<file path="config.mk">
export PLATFORM = ihp-sg13g2
export DESIGN_NAME = serial_subtractor
export DESIGN_NICKNAME = d
export VERILOG_FILES = /design/src/rtl/serial_arith_pkg.sv /design/src/rtl/full_subtractor.sv /design/src/rtl/serial_subtractor.sv
export SDC_FILE = /design/constraint.sdc
export NUM_CORES = 1
export LEC_CHECK = 0
export BUFFER_PORTS_ARGS = -buffer_cell sg13g2_buf_1
export CAP_MARGIN = 10
export CORE_MARGIN = 18
export CORE_UTILIZATION = 40
export CTS_BUF_LIST = sg13g2_buf_2
export DETAILED_ROUTE_END_ITERATION = 6
export PLACE_DENSITY = 0.71
export SLEW_MARGIN = 20
export SYNTH_ARGS = -nofsm -noshare
export SYNTH_HDL_FRONTEND = slang
export SYNTH_SLANG_ARGS = --single-unit
</file>
<file path="constraint.sdc">
create_clock -name clk -period 1 [get_ports clk]
set_input_delay 0.2 -clock clk [delete_from_list [all_inputs] [get_ports clk]]
set_output_delay 0.2 -clock clk [all_outputs]
set_load 0.02 [all_outputs]
</file>
<file path="src/rtl/serial_arith_pkg.sv">
// rtl/serial_arith_pkg.sv - state encoding and counter-width helper for the serial subtractor
package serial_arith_pkg;

    typedef enum logic [1:0] {
        ST_IDLE  = 2'd0,
        ST_SHIFT = 2'd1,
        ST_DONE  = 2'd2
    } state_t;

    // Bits needed to count 0..value-1 (at least 1).
    function automatic int clog2(input int value);
        int r;
        r = 0;
        while ((1 << r) < value) begin
            r = r + 1;
        end
        if (r < 1) begin
            r = 1;
        end
        return r;
    endfunction

endpackage

</file>
<file path="src/rtl/full_subtractor.sv">
// rtl/full_subtractor.sv - combinational 1-bit full subtractor cell computing x - y - bin
// x, y, bin : minuend bit, subtrahend bit, borrow in
// d, bout   : difference bit, borrow out
module full_subtractor (
    input  logic x,
    input  logic y,
    input  logic bin,
    output logic d,
    output logic bout
);

    assign d    = x ^ y ^ bin;
    assign bout = (~x & y) | (~(x ^ y) & bin);

endmodule

</file>
<file path="src/rtl/serial_subtractor.sv">
// rtl/serial_subtractor.sv - bit-serial LSB-first subtractor diff = a - b with start/busy/done handshake
// clk, rst_n           : clock, asynchronous active-low reset
// start, a, b          : request and operands, captured only on the accepting edge
// busy, done           : high while shifting, one-cycle completion pulse
// diff, borrow_out     : result and underflow flag, held until the next done
// bit_out              : difference bit being produced this cycle, 0 outside SHIFT
module serial_subtractor
    import serial_arith_pkg::*;
#(
    parameter int WIDTH = 8
) (
    input  logic             clk,
    input  logic             rst_n,
    input  logic             start,
    input  logic [WIDTH-1:0] a,
    input  logic [WIDTH-1:0] b,
    output logic             busy,
    output logic             done,
    output logic [WIDTH-1:0] diff,
    output logic             borrow_out,
    output logic             bit_out
);

    localparam int CW = clog2(WIDTH);
    localparam logic [CW-1:0] LAST = CW'(WIDTH - 1);

    state_t           state;
    logic [WIDTH-1:0] sa;
    logic [WIDTH-1:0] sb;
    logic [WIDTH-1:0] res;
    logic             bw;
    logic [CW-1:0]    cnt;

    logic             d_bit;
    logic             bw_next;
    logic [WIDTH-1:0] res_next;

    full_subtractor u_cell (
        .x    (sa[0]),
        .y    (sb[0]),
        .bin  (bw),
        .d    (d_bit),
        .bout (bw_next)
    );

    assign res_next = {d_bit, res[WIDTH-1:1]};

    always_ff @(posedge clk or negedge rst_n) begin
        if (!rst_n) begin
            state      <= ST_IDLE;
            sa         <= '0;
            sb         <= '0;
            res        <= '0;
            bw         <= 1'b0;
            cnt        <= '0;
            busy       <= 1'b0;
            done       <= 1'b0;
            diff       <= '0;
            borrow_out <= 1'b0;
            bit_out    <= 1'b0;
        end else begin
            done <= 1'b0;
            case (state)
                ST_IDLE, ST_DONE: begin
                    if (start) begin
                        sa      <= a;
                        sb      <= b;
                        res     <= '0;
                        bw      <= 1'b0;
                        cnt     <= '0;
                        busy    <= 1'b1;
                        // Borrow-in is zero for bit 0, so its difference is a plain XOR.
                        bit_out <= a[0] ^ b[0];
                        state   <= ST_SHIFT;
                    end else begin
                        state <= ST_IDLE;
                    end
                end
                ST_SHIFT: begin
                    sa  <= sa >> 1;
                    sb  <= sb >> 1;
                    res <= res_next;
                    bw  <= bw_next;
                    cnt <= cnt + 1'b1;
                    if (cnt == LAST) begin
                        state      <= ST_DONE;
                        busy       <= 1'b0;
                        done       <= 1'b1;
                        diff       <= res_next;
                        borrow_out <= bw_next;
                        bit_out    <= 1'b0;
                    end else begin
                        // Look one bit ahead so the registered tap shows the bit the
                        // cell is working on in the coming cycle.
                        bit_out <= sa[1] ^ sb[1] ^ bw_next;
                    end
                end
                default: begin
                    state <= ST_IDLE;
                    busy  <= 1'b0;
                end
            endcase
        end
    end

endmodule
</file>
==> flow_summary.yaml, run 1 <==
clock_tree:
  holdBufCountCts: 0
  cts_tree: "done"
  clockRootBuffer: "buf_2"
  htreeDepth: 3
  cts_buffers: 9
  clock-sinks: 41
  clk_pin_slew_ns: 0.07
  clockBufferDepth: 2
  clock_latency_ns: 0.26
floorplanning:
  die_x_um: 127.0
  taps: 0
  std_cell_rows: 23
  die_y_um: 127.0
  io_pins: 31
  core_mm2: 0.007887
  start_util: 0.4198
  die_area_mm2: 0.01613
global_routing:
  grt_use_total: 0.04855
  grt-ovfl-total: 0
  grt_antenna_before_repair: 0
  grt_use_metal4: 0
  grt_start_max_net_pins: 9
  use_metal3: 0.07916
  busiest_layer: "Metal2"
  grt_pass1_vias: 1349
  grt_use_metal2: 0.1198
  grt_pass1_wl_um: 8229
setup_path:
  critPathRequiredTime_ns: 1.08
  start_kind: "primary input"
  worstRegToRegCells: 4
  r2r_end: "sb[3]"
  timing.rr.start: "state[0]"
  cp.arrival_ns: 1.00
  timing.reg2reg.setup_slack_ns: 0.10
  cp-startpoint: "rst_n"
  worstSetupEndpoint: "diff[4]"
  cp_max_fo: 8
  path_class: "in2async"
  end_kind: "asynchronous set/reset pin"
timing:
  timing.final.crit_share: 0.9248
  worstMarginPinSlew_ns: 0.2867
  report.final.hold_viol_count: 0
  drv_fanout: 0
  layout_min_cycle_time_ns: 0.9248
  setup_tns_ns: 0
  fin_skew_ns: 0.008207
  relSlewSlack: 0.8856
  setup_viol: 0
  rsz0062_at_grt: "no"
  max_freq_ghz: 1.081
  slew_violations: 0
route:
  first_iter_violations: 43
  wl_metal2_um: 2646
  vias: 1279
  first_pass_iters: 4
  detail_route.wirelength_um: 5111
  detail-route-antenna-nets: 0
  viasPerCell: 5.610
  wl_per_cell_um: 22.42
  drc: 0
  wl_metal3_um: 2379
  dr_wl_metal4_um: 84
yosys:
  synthTopCellsByArea: "dfrbpq_1 61%, mux2_1 7.1%, nand2_1 4.8%, o21ai_1 4.7%, a22oi_1 3.6%"
  synth-xor-area-share: 0.02192
  ys.flop_type: "dfrbpq_1"
  yosys_register_bits: 41
  synth_mux_area_frac: 0.07124
  yosysMostFrequentCell: "dfrbpq_1"
  synth_comb_area_leader: "compound AO/OA/AOI/OAI gates"
  ys_warn_count: 1
  syn-num-nets: 184
  avgSynthCellArea_um2: 20.07
  syn_inst: 165
  yosysTopAreaCellShare: 0.6067
  synth-simple-area-share: 0.1151
  synth_compound_area_frac: 0.1221
  yosysTopAreaCell: "dfrbpq_1"
  syn_area_mm2: 0.003311
  synthTopCellsByCount: "41 x dfrbpq_1, 22 x nand2_1, 17 x o21ai_1"
  ys_seq_area_frac: 0.6067
  ys_types: 20
placement:
  io_buffer_count: 30
  gp_congestion: 0.4971
  dp_hpwl_um: 3819
layout:
  final_nets: 242
  diodes: 0
  drive_gt1_frac: 0.1140
  syn2layout_area_growth_pct: 15.29
  postLayoutCoreUtil: 0.4840
job:
  cap_violations: 0
power:
  p_leak_nw: 273.7
  powerDensity_mw_per_mm2: 1443
  peakVddDrop_uv: 6979
run_status:
  status: "completed"
worst_hold_path:
  hold_path.class: "in2reg"
metal layers:
layer   part of all wire  vias to the layer above
Metal2              0.52                      555
Metal3              0.47                       13
Metal4             0.016                        0
Metal1                 -                      711
Metal5                 0                        -
layout by cell type (no fill, tap or decap):
master    count
buf_1        43
dfrbpq_1     41
nand2_1      22
o21ai_1      17
inv_1        16
a21oi_1      13
mux2_1       13
buf_2        13
nor2b_1      11
a22oi_1      11
buf_8         7
nor2_1        5
xnor2_1       4
nand3_1       2
nor2_2        2
buf_4         2
nand2b_2      1
nor2b_2       1
nand3b_1      1
xor2_1        1
a21o_1        1
nand2b_1      1
cell type report:
class	instances	area, um^2
clock buffers	9	81.65
fillers	462	4070
clock inverters	7	38.10
flip-flops and latches	41	2009
multi-input cells	106	1098
repair buffers	56	542.5
inverters	9	48.99
worst min path at each step:
stage | startpoint | to | slack [ns] | cells past startpoint
after global placement | sa[3] | sa[2] | 0.27 | 2
after floorplan | sa[2] | sa[1] | 0.26 | 2
final | a[7] | sa[7] | 0.12 | 3
after global routing | b[7] | sb[7] | 0.09 | 3
after CTS | a[7] | sa[7] | 0.11 | 3
after detailed placement | sa[7] | sa[6] | 0.27 | 2
critical path, cell delays in order:
cell   delay, ns
buf_1       0.24
buf_8       0.14
buf_1       0.17
buf_1       0.25
repair_timing:
action,in CTS,in global routing
gates resized for setup,0,3
setup buffers,0,1
endpoints found under the hold margin,0,0
setup endpoints to repair,0,14
per-stage QoR:
step | hold slack (ns) | std cells | setup slack [ns] | total power, mW | cell area, um^2
after CTS | 0.1057 | 227 | 0.02838 | 5.546 | 3799
after global routing | 0.09406 | 228 | 0.005339 | 5.838 | 3818
after floorplan | 0.2605 | 165 | 0.1846 | 4.521 | 3311
final | 0.1188 | 228 | 0.07517 | 5.510 | 3818
after global placement | 0.2687 | 209 | 0.04093 | 4.941 | 3665
after detailed placement | 0.2718 | 211 | -0.2082 | 4.986 | 3680
where the power goes:
part           switching, mW  internal (mW)
Combinational          0.795          0.762
Clock                  0.365          0.199
Sequential             0.256           3.13
kinds of logic (layout without fill, tap and decap cells):
group	count (synthesis)	in the layout
and+or+nand+nor	46	46
AOI/OAI and AO/OA	42	42
DFF	41	41
buffers and inverters	18	81
muxes	13	13
xor gates and xnor gates	5	5
flip-flops by register name, indices dropped and copies added (netlist names):
name	cells
bit_out	1
borrow_out	1
busy	1
bw	1
cnt	3
diff	8
done	1
res	7
sa	8
sb	8
state	2
Note: power is estimated with default switching activity, not from simulation.
==> run 2, diff against run 1 <==
CELL_PAD_IN_SITES_DETAIL_PLACEMENT = 0   (was default)
CELL_PAD_IN_SITES_GLOBAL_PLACEMENT = 1   (was default)
PLACE_DENSITY = 0.82   (was 0.71)
SYNTH_HIERARCHICAL = 1   (was default)
==> run 2 against run 1 <==
Against the previous run:
- via count grew 0.39%
- total power increased by 0.56%
- die area shrank 0.28%
- count of clock-buffer cells in the layout did not move
- combinational power is essentially flat
- routed wire length fell by 0.27%
- sequential share of layout area up 0.66 points
- worst setup slack better by 0.030 ns
- synthesized cell count down 0.61%
- critical path type is now reg2reg
==> flow_summary.yaml, run 2 <==
run_status:
  status: "completed"
setup_path:
  timing.rr.start: "cnt[0]"
  worstSetupEndpoint: "diff[2]"
  cp-startpoint: "cnt[0]"
  timing.reg2reg.setup_slack_ns: 0.11
  start_kind: "register"
  max_stage_delay_ns: 0.24
  end_kind: "register"
  crit_cells: 4
  critPathRequiredTime_ns: 1.14
  path_class: "reg2reg"
  worstRegToRegCells: 4
  path_delay_family: "flip-flops"
  path_cells: "nand3_1 -> nor2_2 -> buf_1 -> mux2_1"
  cp.buffers_inverters: 1
  slowest_stage: "dfrbpq_1"
  r2r_end: "diff[2]"
  cp_max_fo: 6
  cp.arrival_ns: 1.03
yosys:
  ys_warn_count: 4
  ys_seq_area_frac: 0.6090
  synthTopCellsByArea: "dfrbpq_1 61%, mux2_1 7.2%, o21ai_1 5.0%, a22oi_1 4.3%, nand2_1 3.7%"
  ys_types: 20
  yosys_register_bits: 41
  syn_inst: 164
  synthTopCellsByCount: "41 x dfrbpq_1, 18 x o21ai_1, 17 x nand2_1"
  ys.flop_type: "dfrbpq_1"
  syn_area_mm2: 0.003299
  yosysTopAreaCellShare: 0.6090
  syn-num-nets: 183
  yosysTopAreaCell: "dfrbpq_1"
  yosysMostFrequentCell: "dfrbpq_1"
  avgSynthCellArea_um2: 20.11
floorplanning:
  core_mm2: 0.007845
  std_cell_rows: 23
  die_x_um: 126.8
  start_util: 0.4204
  die_y_um: 126.8
  io_pins: 31
  die_area_mm2: 0.01608
  taps: 0
placement:
  io_buffer_count: 30
  gp_congestion: 0.4801
  dp_hpwl_um: 3951
layout:
  final_nets: 244
  final_common_cell: "buf_1"
  most-common-layout-cells: "47 x buf_1, 41 x dfrbpq_1, 19 x inv_1, 18 x o21ai_1, 17 x nand2_1"
  reg_top3: "diff: 8 flops, sa: 8 flops, sb: 8 flops"
  diodes: 0
  drive_gt1_frac: 0.1087
  fillCellCount: 455
  syn2layout_area_growth_pct: 14.30
global_routing:
  grt-ovfl-total: 0
  grt_use_total: 0.04766
  grt_start_max_net_pins: 9
  grt_pass1_vias: 1323
  grt_pass1_wl_um: 8265
  grt_antenna_before_repair: 0
job:
  cap_violations: 0
route:
  wl_per_cell_um: 22.16
  viasPerCell: 5.583
  vias: 1284
  detail_route.wirelength_um: 5097
  drc: 0
  first_iter_violations: 45
  first_pass_iters: 4
  detail-route-antenna-nets: 0
clock_tree:
  clockBufferDepth: 2
  clk_pin_slew_ns: 0.07
  htreeDepth: 3
  cts_tree: "done"
  clockRootBuffer: "buf_2"
  cts_buffers: 9
  clock-sinks: 41
  cts_setup_buffers: 0
  clock_latency_ns: 0.26
timing:
  timing.final.crit_share: 0.8944
  relSlewSlack: 0.9289
  worstMarginPinSlew_ns: 0.1783
  rsz0062_at_grt: "no"
  max_freq_ghz: 1.118
  hold-worst-slack_ns: 0.1257
  slew_violations: 0
  drv_fanout: 0
  layout_min_cycle_time_ns: 0.8944
  setup_viol: 0
  report.final.hold_viol_count: 0
  setup_tns_ns: 0
  fin_skew_ns: 0.009049
power:
  powerDensity_mw_per_mm2: 1470
  pwr-share-seq: 0.620
  internal-power_mw: 4.097
  p_leak_nw: 272.2
  pwr-share-clk: 0.102
  pwr-share-comb: 0.278
  p_sw_frac: 0.2606
  peakVddDrop_uv: 15590
  p_switching_mw: 1.444
worst_hold_path:
  hold_path.class: "in2reg"
==> run 2: cell types whose count changed in the layout (fill, tap and decap cells not counted) <==
cell,change
nand2_1,-5
buf_1,+4
buf_8,-4
buf_2,+3
inv_1,+3
a22oi_1,+2
a21oi_1,-1
and2_1,+1
nand3b_1,-1
nor2_1,-1
o21ai_1,+1
==> run 2: power by group through the flow <==
stage | registers, mW | clock network (mW) | logic [mW]
after CTS | 3.45 | 0.584 | 1.55
after floorplan | 3.53 | 0 | 1.06
final | 3.43 | 0.567 | 1.54
after global placement | 3.47 | 0 | 1.52
after global routing | 3.49 | 0.661 | 1.73
after detailed placement | 3.49 | 0 | 1.54
==> run 2: layout make-up <==
| class | count | area, um^2 | area share |
|---|---|---|---|
| Clock buffer | 9 | 81.65 | 0.02166 |
| Inverter | 12 | 65.32 | 0.01732 |
| Clock inverter | 7 | 38.10 | 0.01011 |
| Sequential cell | 41 | 2009 | 0.5327 |
| Timing Repair Buffer | 59 | 504.4 | 0.1338 |
| Multi-Input combinational cell | 102 | 1072 | 0.2844 |
==> run 2: layer usage <==
layer   track usage  wire length (um)
Metal5            0                 0
Metal4            0                40
Metal3      0.08214              2516
Metal2       0.1118              2541
==> run 2: cells by family after synthesis <==
group / count (synthesis) / share of synthesized area
xor+xnor: 5 / 0.02201
compound gates: 44 / 0.1291
flops: 41 / 0.6090
simple gates: 40 / 0.1001
mux: 13 / 0.07152
buf+inv: 21 / 0.06822
==> run 2: per-stage QoR <==
| stage | worst slack (ns) | utilization | total power [mW] | area [um^2] | std cells |
|---|---|---|---|---|---|
| 5_1_grt | 0.01434 | 0.4806 | 5.880 | 3770 | 230 |
| 3_5_place_dp | 0.0001503 | 0.4642 | 5.031 | 3642 | 214 |
| 2_1_floorplan | 0.1866 | - | 4.586 | 3299 | 164 |
| 6_report | 0.1057 | 0.4806 | 5.541 | 3770 | 230 |
| 4_1_cts | 0.01230 | 0.4794 | 5.582 | 3761 | 230 |
| 3_3_place_gp | 0.04413 | 0.4642 | 4.990 | 3642 | 214 |
==> run 2: how the worst min path moves through the flow <==
stage	start	slack [ns]	cells after the start	endpoint
2_1_floorplan	sa[2]	0.26	2	sa[1]
3_3_place_gp	sa[3]	0.27	2	sa[2]
3_5_place_dp	sa[3]	0.27	2	sa[2]
4_1_cts	a[7]	0.12	3	sa[7]
5_1_grt	a[3]	0.10	3	sa[3]
6_report	b[7]	0.13	3	sb[7]
==> run 2: tightest hold or removal path: stages <==
cell and delay [ns]:
buf_1 0.05, a22oi_1 0.07, inv_1 0.03
==> run 2: repair_timing <==
item                                    in CTS  in global routing
hold buffers                                 0                  0
resized for setup                            0                  3
endpoints found under the setup margin       0                 19
==> run 3, diff against run 2 <==
CORE_UTILIZATION = 45   (was 40)
PLACE_DENSITY = 0.9   (was 0.82)
==> run 3 against run 2 <==
Against the previous run:
- sequential share of layout area down 0.061 points
- clock power down 2%
- non-clock buffer count down 1
- die area down 8.0%
- core utilization up 5.5 points
- clock skew down 0.00071 ns
- critical path type unchanged
==> flow_summary.yaml, run 3 (same netlist as run 2, synthesis figures left out) <==
clock_tree:
  cts_setup_buffers: 0
  post_cts_resized: 0
  clockRootBuffer: "buf_2"
  holdBufCountCts: 0
  clk_pin_slew_ns: 0.07
  htreeDepth: 3
  clock-sinks: 41
  clockBufferDepth: 2
  cts_tree: "done"
  cts_buffers: 9
  clock_latency_ns: 0.25
setup_path:
  start_kind: "register"
  timing.reg2reg.setup_slack_ns: 0.09
  path_class: "reg2reg"
  cp-startpoint: "state[0]"
  timing.rr.start: "state[0]"
  cp_max_fo: 8
  end_kind: "register"
  critPathRequiredTime_ns: 1.13
  cp.arrival_ns: 1.04
  r2r_end: "diff[3]"
  worstRegToRegCells: 6
timing:
  relSlewSlack: 0.9238
  timing.final.crit_share: 0.9116
  fin_skew_ns: 0.008337
  report.final.hold_viol_count: 0
  setup_viol: 0
  max_freq_ghz: 1.097
  worstMarginPinSlew_ns: 0.1911
  setup_tns_ns: 0
  slew_violations: 0
  layout_min_cycle_time_ns: 0.9116
  rsz0062_at_grt: "no"
  drv_fanout: 0
worst_hold_path:
  min_from: "a[5]"
  hold_path.class: "in2reg"
  min_to: "sa[5]"
  worstHoldPathCells: 3
floorplanning:
  core_mm2: 0.007065
  taps: 0
  std_cell_rows: 22
  die_y_um: 121.6
  die_area_mm2: 0.01479
  io_pins: 31
  start_util: 0.4669
  die_x_um: 121.6
global_routing:
  grt_use_total: 0.05262
  grt_start_max_net_pins: 9
  grt_pass1_wl_um: 8323
  grt_pass1_vias: 1369
  grt_antenna_before_repair: 0
  grt-ovfl-total: 0
route:
  wl_metal2_um: 2726
  drc: 0
  dr_wl_metal4_um: 73
  viasPerCell: 5.603
  wl_metal3_um: 2237
  first_pass_iters: 4
  wl_per_cell_um: 22.00
  detail_route.wirelength_um: 5037
  vias: 1283
  detail-route-antenna-nets: 0
  first_iter_violations: 65
power:
  peakVddDrop_uv: 15000
  powerDensity_mw_per_mm2: 1468
  p_leak_nw: 220.4
layout:
  final_nets: 243
  drive_gt1_frac: 0.1266
  diodes: 0
  finalInstanceArea_mm2: 0.003785
  final_common_cell: "buf_1"
  reg_top3: "diff: 8 flops, sa: 8 flops, sb: 8 flops"
  fin_cells: 229
  most-common-layout-cells: "45 x buf_1, 38 x dfrbpq_1, 19 x inv_1, 18 x o21ai_1, 17 x nand2_1"
  syn2layout_area_growth_pct: 14.74
placement:
  dpl-instance-area_mm2: 0.003645
  io_buffer_count: 30
  dp_hpwl_um: 3951
  gp_congestion: 0.4897
  placed_cells: 213
job:
  cap_violations: 0
run_status:
  status: "completed"
==> run 3: cell count changes in the layout (fill, tap and decap cells not counted), sizes merged <==
cell	delta
buf	-1
==> run 3: per-layer routing <==
metal,up-vias,part of all wire,track usage
Metal4,0,0.014,0
Metal1,714,-,-
Metal2,554,0.54,0.1377
Metal5,-,0,0
Metal3,15,0.44,0.07956
==> run 3: cell type report <==
class | count | area (um^2)
Fill cell | 410 | 3280
Timing Repair Buffer | 58 | 513.5
Sequential cell | 41 | 2014
Clock buffer | 9 | 81.65
Inverter | 12 | 65.32
Multi-Input combinational cell | 102 | 1072
Clock inverter | 7 | 38.10
==> run 3: worst max-delay path by stage <==
stage	endpoint	slack, ns	depth (start not counted)
5_1_grt	diff[3]	0.004	5
4_1_cts	sa[3]	0.03	5
2_1_floorplan	borrow_out	0.19	4
3_3_place_gp	sa[3]	0.04	7
6_report	diff[3]	0.09	6
3_5_place_dp	sa[2]	0.02	7
==> run 3: critical path, cell delays in order (launching register included) <==
cell	delay (ns)
dfrbpq_1	0.23
buf_1	0.09
nand2b_2	0.05
nor2_2	0.07
buf_8	0.10
buf_2	0.09
mux2_1	0.16
==> run 3: metrics by stage <==
stage	utilization	total power, mW	setup WS (ns)	hold WS [ns]
6_report	0.5357	5.557	0.08837	0.1405
5_1_grt	0.5357	5.902	0.004448	0.1039
4_1_cts	0.5329	5.580	0.03160	0.1252
3_5_place_dp	0.5159	5.037	0.01602	0.2734
3_3_place_gp	0.5159	4.981	0.03648	0.2738
2_1_floorplan	-	4.586	0.1866	0.2605
==> run 3: power breakdown <==
| group | internal [mW] | total, mW | switching, mW |
|---|---|---|---|
| Combinational | 0.748 | 1.56 | 0.817 |
| Clock | 0.199 | 0.554 | 0.355 |
| Sequential | 3.17 | 3.44 | 0.267 |
| Total | 4.12 | 5.56 | 1.44 |
